===== src/rtl/voice_allocator.sv =====
// Polyphony allocator: key edges -> note_on/note_off events over a shared voice pool, stealing round-robin when full.
// Latency: key sampled at edge t -> outputs at edge t+2; one event serviced per cycle, no backpressure (edges queue as pending bits).
module voice_allocator #(
  parameter int NUM_KEYS       = 8,
  parameter int NUM_VOICES     = 4,
  parameter int KEY_W          = 3,
  parameter int VOICE_W        = 2,
  parameter int RELEASE_CYCLES = 4
) (
  input  logic                        clk,
  input  logic                        reset,
  input  logic [NUM_KEYS-1:0]         key_in,
  output logic [NUM_VOICES-1:0]       voice_gate,
  output logic [NUM_VOICES-1:0]       voice_busy,
  output logic [NUM_VOICES*KEY_W-1:0] voice_key,
  output logic                        note_on,
  output logic                        note_off,
  output logic                        stolen,
  output logic [VOICE_W-1:0]          event_voice
);

  localparam int CNT_W = $clog2(RELEASE_CYCLES + 1);

  typedef enum logic [1:0] {IDLE, HELD, RELEASING} vstate_t;

  logic [NUM_KEYS-1:0] key_q, press_pend, rel_pend;
  vstate_t             state [NUM_VOICES];
  logic [KEY_W-1:0]    vkey  [NUM_VOICES];
  logic [CNT_W-1:0]    cnt   [NUM_VOICES];
  logic [VOICE_W-1:0]  steal_ptr;
  logic                on_r, off_r, stolen_r;
  logic [VOICE_W-1:0]  ev_r;

  logic [NUM_KEYS-1:0] rise, fall, cancel, rel_cand, press_cand, rel_clr, press_clr;
  logic                rel_any, press_any, match_any, idle_any, relg_any;
  logic [KEY_W-1:0]    rel_k, press_k;
  logic [VOICE_W-1:0]  match_v, idle_v, relg_v, chosen_v;
  logic                do_rel, do_press, do_steal;

  assign rise       = key_in & ~key_q;
  assign fall       = ~key_in & key_q;
  // A press released before it was serviced vanishes together with its release.
  assign cancel     = fall & press_pend;
  assign rel_cand   = rel_pend & ~cancel;
  assign press_cand = press_pend & ~cancel;

  always_comb begin
    rel_any   = 1'b0;
    rel_k     = '0;
    press_any = 1'b0;
    press_k   = '0;
    for (int k = NUM_KEYS - 1; k >= 0; k--) begin
      if (rel_cand[k]) begin
        rel_any = 1'b1;
        rel_k   = KEY_W'(k);
      end
      if (press_cand[k]) begin
        press_any = 1'b1;
        press_k   = KEY_W'(k);
      end
    end
    match_any = 1'b0;
    match_v   = '0;
    idle_any  = 1'b0;
    idle_v    = '0;
    relg_any  = 1'b0;
    relg_v    = '0;
    for (int v = NUM_VOICES - 1; v >= 0; v--) begin
      if (state[v] == HELD && vkey[v] == rel_k) begin
        match_any = 1'b1;
        match_v   = VOICE_W'(v);
      end
      if (state[v] == IDLE) begin
        idle_any = 1'b1;
        idle_v   = VOICE_W'(v);
      end
      if (state[v] == RELEASING) begin
        relg_any = 1'b1;
        relg_v   = VOICE_W'(v);
      end
    end
  end

  assign do_rel    = rel_any;
  assign do_press  = press_any & ~rel_any;
  assign do_steal  = do_press & ~idle_any & ~relg_any;
  assign chosen_v  = idle_any ? idle_v : (relg_any ? relg_v : steal_ptr);
  assign rel_clr   = do_rel   ? (NUM_KEYS'(1) << rel_k)   : '0;
  assign press_clr = do_press ? (NUM_KEYS'(1) << press_k) : '0;

  always_ff @(posedge clk) begin
    if (reset) begin
      key_q      <= '0;
      press_pend <= '0;
      rel_pend   <= '0;
      steal_ptr  <= '0;
      on_r       <= 1'b0;
      off_r      <= 1'b0;
      stolen_r   <= 1'b0;
      ev_r       <= '0;
      for (int v = 0; v < NUM_VOICES; v++) begin
        state[v] <= IDLE;
        vkey[v]  <= '0;
        cnt[v]   <= '0;
      end
    end else begin
      key_q      <= key_in;
      press_pend <= (press_pend | rise) & ~cancel & ~press_clr;
      rel_pend   <= (rel_pend | fall) & ~cancel & ~rel_clr;
      on_r       <= 1'b0;
      off_r      <= 1'b0;
      stolen_r   <= 1'b0;
      for (int v = 0; v < NUM_VOICES; v++) begin
        if (state[v] == RELEASING) begin
          cnt[v] <= cnt[v] - CNT_W'(1);
          if (cnt[v] == CNT_W'(1)) state[v] <= IDLE;
        end
      end
      // Assignment below overrides the expiry above when the same voice is picked.
      if (do_rel && match_any) begin
        state[match_v] <= RELEASING;
        cnt[match_v]   <= CNT_W'(RELEASE_CYCLES);
        off_r          <= 1'b1;
        ev_r           <= match_v;
      end
      if (do_press) begin
        state[chosen_v] <= HELD;
        vkey[chosen_v]  <= press_k;
        cnt[chosen_v]   <= '0;
        on_r            <= 1'b1;
        stolen_r        <= do_steal;
        ev_r            <= chosen_v;
        if (do_steal)
          steal_ptr <= (steal_ptr == VOICE_W'(NUM_VOICES - 1)) ? '0 : steal_ptr + VOICE_W'(1);
      end
    end
  end

  always_ff @(posedge clk) begin
    if (reset) begin
      voice_gate  <= '0;
      voice_busy  <= '0;
      voice_key   <= '0;
      note_on     <= 1'b0;
      note_off    <= 1'b0;
      stolen      <= 1'b0;
      event_voice <= '0;
    end else begin
      for (int v = 0; v < NUM_VOICES; v++) begin
        voice_gate[v]                <= (state[v] == HELD);
        voice_busy[v]                <= (state[v] != IDLE);
        voice_key[v*KEY_W +: KEY_W]  <= vkey[v];
      end
      note_on     <= on_r;
      note_off    <= off_r;
      stolen      <= stolen_r;
      event_voice <= ev_r;
    end
  end

endmodule


===== config.mk =====
export PLATFORM = asap7
export DESIGN_NAME = voice_allocator
export DESIGN_NICKNAME = d
export VERILOG_FILES = /design/src/rtl/voice_allocator.sv
export SDC_FILE = /design/constraint.sdc
export NUM_CORES = 1
export LEC_CHECK = 0
export ABC_AREA = 1
export BUFFER_PORTS_ARGS = -buffer_cell BUFx2_ASAP7_75t_R
export CAP_MARGIN = 20
export CORE_MARGIN = 1
export CORE_UTILIZATION = 60
export CORNER = TC
export CTS_BUF_LIST = BUFx8_ASAP7_75t_R BUFx16f_ASAP7_75t_R
export DETAILED_ROUTE_END_ITERATION = 6
export GPL_TIMING_DRIVEN = 0
export PLACE_DENSITY_LB_ADDON = 0.2
export RECOVER_POWER = 100
export SLEW_MARGIN = 20
export SYNTH_ARGS = -nofsm -noshare
export SYNTH_HDL_FRONTEND = slang
export SYNTH_SLANG_ARGS = --single-unit

===== constraint.sdc =====
# times in ps, capacitances in fF
create_clock -name clk -period 1220 [get_ports clk]
set_input_delay 244 -clock clk [delete_from_list [all_inputs] [get_ports clk]]
set_output_delay 244 -clock clk [all_outputs]
set_load 5 [all_outputs]

==> results of run 1 <==
==> power by group <==
part | internal (uW) | switching (uW) | total [uW] | leakage, uW
logic | 37.1 | 66.5 | 104 | 0.0429
clock network | 34.7 | 30.6 | 65.4 | 0.00323
registers | 105 | 9.66 | 115 | 0.0195
total | 177 | 107 | 284 | 0.0657
==> Yosys cell counts (all sizes together) (11+ instances only) <==
library cell and number:
NOR2 80, DFFHQN 88, NAND2 44, AO21 33
OAI21 46, OR3 12, BUF 11, NAND3 12
INV 119, AOI21 41, AND3 34, AND2 23
==> path summary, 6_finish.rpt <==
kind	depth (start not counted)	from	end	slack [ps]
worst max-delay path	15	key_in[0]	cnt[2][1]	494
worst min register to register	1	on_r	note_on	45
worst min-delay path	1	on_r	note_on	45
worst max register to register	14	key_q[0]	cnt[2][1]	639
==> kinds of logic after synthesis <==
family / after synthesis / share of synthesized area
and+or+nand+nor: 214 / 0.2961
AOI/OAI and AO/OA: 142 / 0.2246
buffers and inverters: 130 / 0.09061
DFF: 88 / 0.3658
xor gates and xnor gates: 10 / 0.02286
==> sequential cells by signal, indices dropped and copies added (netlist names) <==
register     cells
cnt             12
ev_r             2
event_voice      2
key_q            8
note_off         1
note_on          1
off_r            1
on_r             1
press_pend       8
rel_pend         8
state            8
steal_ptr        2
stolen           1
stolen_r         1
vkey            12
voice_busy       4
voice_gate       4
voice_key       12
==> cell usage in the layout (no fill, tap or decap), types with 12 or more instances in the layout <==
cell        n
INVx1     118
DFFHQNx1   88
NOR2x1     78
OAI21x1    46
BUFx2      44
AOI21x1    41
NAND2x1    39
AND3x1     34
AO21x1     33
AND2x2     22
NAND3x1    12
OR3x1      12
==> stage by stage <==
stage	power, uW	instances	area (sq um)
finish	283.8	710	76.59
global route	292.8	710	76.59
CTS	286.7	710	77.22
detailed placement	223.8	695	74.84
global placement	222.0	695	74.84
floorplan	209.3	584	70.16
==> final cells by class <==
| cell class | count | area, sq um |
|---|---|---|
| Fill cell | 609 | 36.57 |
| Inverter | 119 | 5.220 |
| Timing Repair Buffer | 33 | 2.406 |
| Buffer | 11 | 0.8019 |
| Multi-Input combinational cell | 366 | 37.85 |
| Clock buffer | 11 | 2.070 |
| Clock inverter | 4 | 0.3062 |
| Tap cell | 78 | 2.274 |
| Sequential cell | 88 | 25.66 |
==> per-layer routing <==
| metal | track usage | part of all wire |
|---|---|---|
| M3 | 0.2052 | 0.50 |
| M4 | 0.02380 | 0.088 |
| M7 | 0 | 0 |
| M5 | 0.03562 | 0.031 |
| M2 | 0.2227 | 0.38 |
| M6 | 0 | 0 |
==> impl_metrics.tcl, run 1 <==
set metrics [dict create \
    status "complete, no violations" \
    finClkSkew_ps 3.405 \
    rsz0062_at_grt "false" \
    start_util 0.6200 \
    ant_nets 0 \
    synth_area_sq_um 70.16 \
    place_ws_ps 522.4 \
    ys_seq_area_frac 0.3658 \
    hpwl_um 1034 \
    num_rows 39 \
    ctsRootBufferMaster "BUFx8" \
    setup_slack_ps 494.0 \
    area_growth_pct 9.164 \
    crit_path_max_fanout 9 \
    drc 0 \
    worst_pin_slew_ps 103.1 \
    antennaDiodeCount 0 \
    grt_overflow_total 0 \
    final_util 0.6768 \
    hold_path_class "flip-flop to flip-flop" \
    setup_viol 0 \
    cp.required_ps 1261 \
    ys_ff_latch 88 \
    syn_inst 584 \
    slew_violations 0 \
    die_area_sq_um 164.2 \
    m2_length_um 482 \
    p_leak_uw 0.06565 \
    cts_buffer_depth 2 \
    worstPathCellList "BUFx2 -> NOR2x1 -> AOI21x1 -> NOR2x1 -> NAND2x1 -> NOR2x2 -> AND3x1 -> BUFx2 -> INVx1 -> NOR2x1 -> INVx2 -> OAI21x1 -> NAND2x1 -> OAI21x1 -> AOI21x1" \
    synthTopCellsByArea "DFFHQNx1, NOR2x1, OAI21x1, INVx1, AOI21x1" \
    worstPathArrival_ps 767 \
    drtIter0Drc 77 \
    critPathKind "input pin to flip-flop" \
    relSlewSlack 0.6778 \
    grt_util_all_layers 0.1001 \
    routed_wl_um 1275 \
    io_pins 35 \
    yosys_warnings 1 \
    die_x_um 12.81 \
    clk_latency_ps 55 \
    crit_family "simple AND/OR/NAND/NOR gates" \
    cts.sinks 88 \
    cts_tree "built" \
    layout-drive-gt1-share 0.1772 \
    first_global_vias 4559 \
    synth_flop_cell "DFFHQNx1" \
    cts_setup_buffers 0 \
    vias 4717 \
    core_area_sq_um 113.2 \
    yosys.area.top_type "DFFHQNx1" \
    crit_buf_inv 4 \
    max_freq_mhz 1377 \
    cts_buffers 9 \
    startpoint_type "input pin" \
    wl_per_cell_um 1.796 \
    cts_resized 0 \
    synth_top_area_share 0.3658 \
    maxCapViolations 0 \
    critPathCaptureType "flip-flop" \
    fin_setup_tns_ps 0 \
    gp_congestion 0.5844 \
    power_density_nw_per_um2 3705 \
    grt_pass1_wl_um 2099 \
    m4_length_um 112 \
    die_y_um 12.81 \
    dr.pass1.iters 3 \
    via_per_inst 6.644 \
    synthesis.nets 594 \
    period_share 0.5951 \
    async_reset_ff_frac 0 \
    hold_viol 0 \
    peakVddDrop_v 0.001807 \
    htreeDepth 3 \
    cp_slowest_cell "NOR2x1" \
    m3_length_um 639 \
    port_buffers 33 \
    hold_buffers 0 \
    fin_hold_ws_ps 44.84 \
    path_common_cell "NOR2x1" \
    min_period_ps 726.0 \
    syn_avg_cell_area_sq_um 0.1201 \
    cpPeakStageDelay_ps 68 \
    clk_pin_slew_ps 17 \
    nets 638 \
    synth_cell_types 32 \
    grt_max_degree 15 \
]
Note: power is estimated with default switching activity, not from simulation.
==> run 2: changes to the inputs <==
==> constraint.sdc (replaced) <==
# times in ps, capacitances in fF
create_clock -name clk -period 670 [get_ports clk]
set_input_delay 134 -clock clk [delete_from_list [all_inputs] [get_ports clk]]
set_output_delay 134 -clock clk [all_outputs]
set_load 5 [all_outputs]
==> run 2 against run 1 <==
Net effect: largest cell class unchanged; largest power group unchanged; wire length is essentially flat; critical path depth is the same; combinational power grew 83%; cell area grew 0.23%; global-route usage is the same; sequential cell count is the same; total power grew 83%; via count shrank 0.15%; sequential share of layout area shrank 0.076 points; highest routed layer unchanged.
==> impl_metrics.tcl, run 2 (same netlist as run 1, synthesis figures left out) <==
set metrics [dict create \
    status "complete, no violations" \
    cts_buffer_depth 2 \
    relSlewSlack 0.6778 \
    cts_buffers 9 \
    drc 0 \
    gp_congestion 0.5844 \
    cts_resized 0 \
    cts_tree "built" \
    via_per_inst 6.634 \
    peakVddDrop_v 0.003296 \
    worstPathArrival_ps 626 \
    die_area_sq_um 164.2 \
    start_util 0.6200 \
    vias 4710 \
    min_period_ps 585.5 \
    setup_viol 0 \
    maxCapViolations 0 \
    ant_nets 0 \
    grt_max_degree 15 \
    slew_violations 0 \
    power_density_nw_per_um2 6747 \
    core_area_sq_um 113.2 \
    wl_per_cell_um 1.794 \
    finClkSkew_ps 3.383 \
    cts.sinks 88 \
    layout_commonest_cell "INVx1" \
    antennaDiodeCount 0 \
    dr.pass1.iters 3 \
    crit_path_max_fanout 9 \
    clk_latency_ps 55 \
    port_buffers 33 \
    period_share 0.8739 \
    grt_overflow_total 0 \
    htreeDepth 3 \
    layout-drive-gt1-share 0.1772 \
    drtIter0Drc 92 \
    clk_pin_slew_ps 17 \
    hold_start "on_r" \
    area_growth_pct 9.414 \
    die_x_um 12.81 \
    io_pins 35 \
    cp.required_ps 711 \
    routed_wl_um 1274 \
    first_global_vias 4559 \
    place_ws_ps 82.35 \
    hpwl_um 1034 \
    cts_setup_buffers 0 \
    rsz0062_at_grt "false" \
    max_freq_mhz 1708 \
    startpoint_type "input pin" \
    die_y_um 12.81 \
    top_regs "cnt x12, vkey x12, voice_key x12" \
    ctsRootBufferMaster "BUFx8" \
    startpoint "key_in[0]" \
    critPathKind "input pin to flip-flop" \
    layout_common_cells "INVx1, DFFHQNx1, NOR2x1, OAI21x1, BUFx2" \
    worst_pin_slew_ps 103.1 \
    critPathCaptureType "flip-flop" \
    hold_viol 0 \
    reg2reg_from "key_q[0]" \
    num_rows 39 \
    fillers 606 \
    p_leak_uw 0.06612 \
    hold_path_class "flip-flop to flip-flop" \
    setup_slack_ps 84.50 \
    grt_util_all_layers 0.1001 \
    grt_pass1_wl_um 2099 \
    fin_setup_tns_ps 0 \
    nets 638 \
    hold_buffers 0 \
]
-- run 2: critical path, cell delays in order --
cell	delay, ps
BUFx2	18
NOR2x1	18
AOI21x1	51
NOR2x1	68
NAND2x1	67
NOR2x2	30
AND3x1	24
BUFx2	37
INVx4	22
NOR2x1	37
INVx2	17
OAI21x1	27
NAND2x1	28
OAI21x1	23
AOI21x1	18
-- run 2: per-layer routing --
metal  part of all wire  global-route usage  up-vias  routed length, um
M1                    -                   -     1942                  -
M2                 0.38              0.2227     2507                490
M3                 0.50              0.2052      221                639
M4                0.082             0.02380       40                104
M5                0.031             0.03562        0                 40
M6                    0                   0        0                  0
M7                    0                   0        -                  0
-- run 2: through the flow --
step	util	hold slack (ps)	instances	area, sq um	power [uW]
floorplan	-	45.10	584	70.16	381.0
global placement	0.6614	46.46	695	74.84	404.1
detailed placement	0.6614	46.39	695	74.84	407.4
CTS	0.6824	44.93	710	77.22	522.0
global route	0.6784	47.69	710	76.76	534.0
finish	0.6784	44.84	710	76.76	517.9
-- run 2: area by class of cell --
| type | count | area (sq um) | share of cell area |
|---|---|---|---|
| clock buffer | 11 | 2.070 | 0.02697 |
| clock inverter | 4 | 0.3062 | 0.003989 |
| multi-input combinational | 366 | 37.79 | 0.4923 |
| timing repair buffer | 33 | 2.406 | 0.03134 |
| tap | 78 | 2.274 | 0.02963 |
| inverter | 119 | 5.263 | 0.06857 |
| sequential | 88 | 25.66 | 0.3343 |
| buffer | 11 | 0.9914 | 0.01292 |
-- run 2: final timing paths --
check | endpoint | cells past startpoint | slack, ps
max | cnt[2][1] | 15 | 85
min | note_on | 1 | 45
max reg2reg | cnt[2][1] | 14 | 120
min reg2reg | note_on | 1 | 45
-- run 2: where the power goes --
part	internal, uW	switching, uW
logic	68.6	121
registers	191	17.6
clock network	63.2	56.0
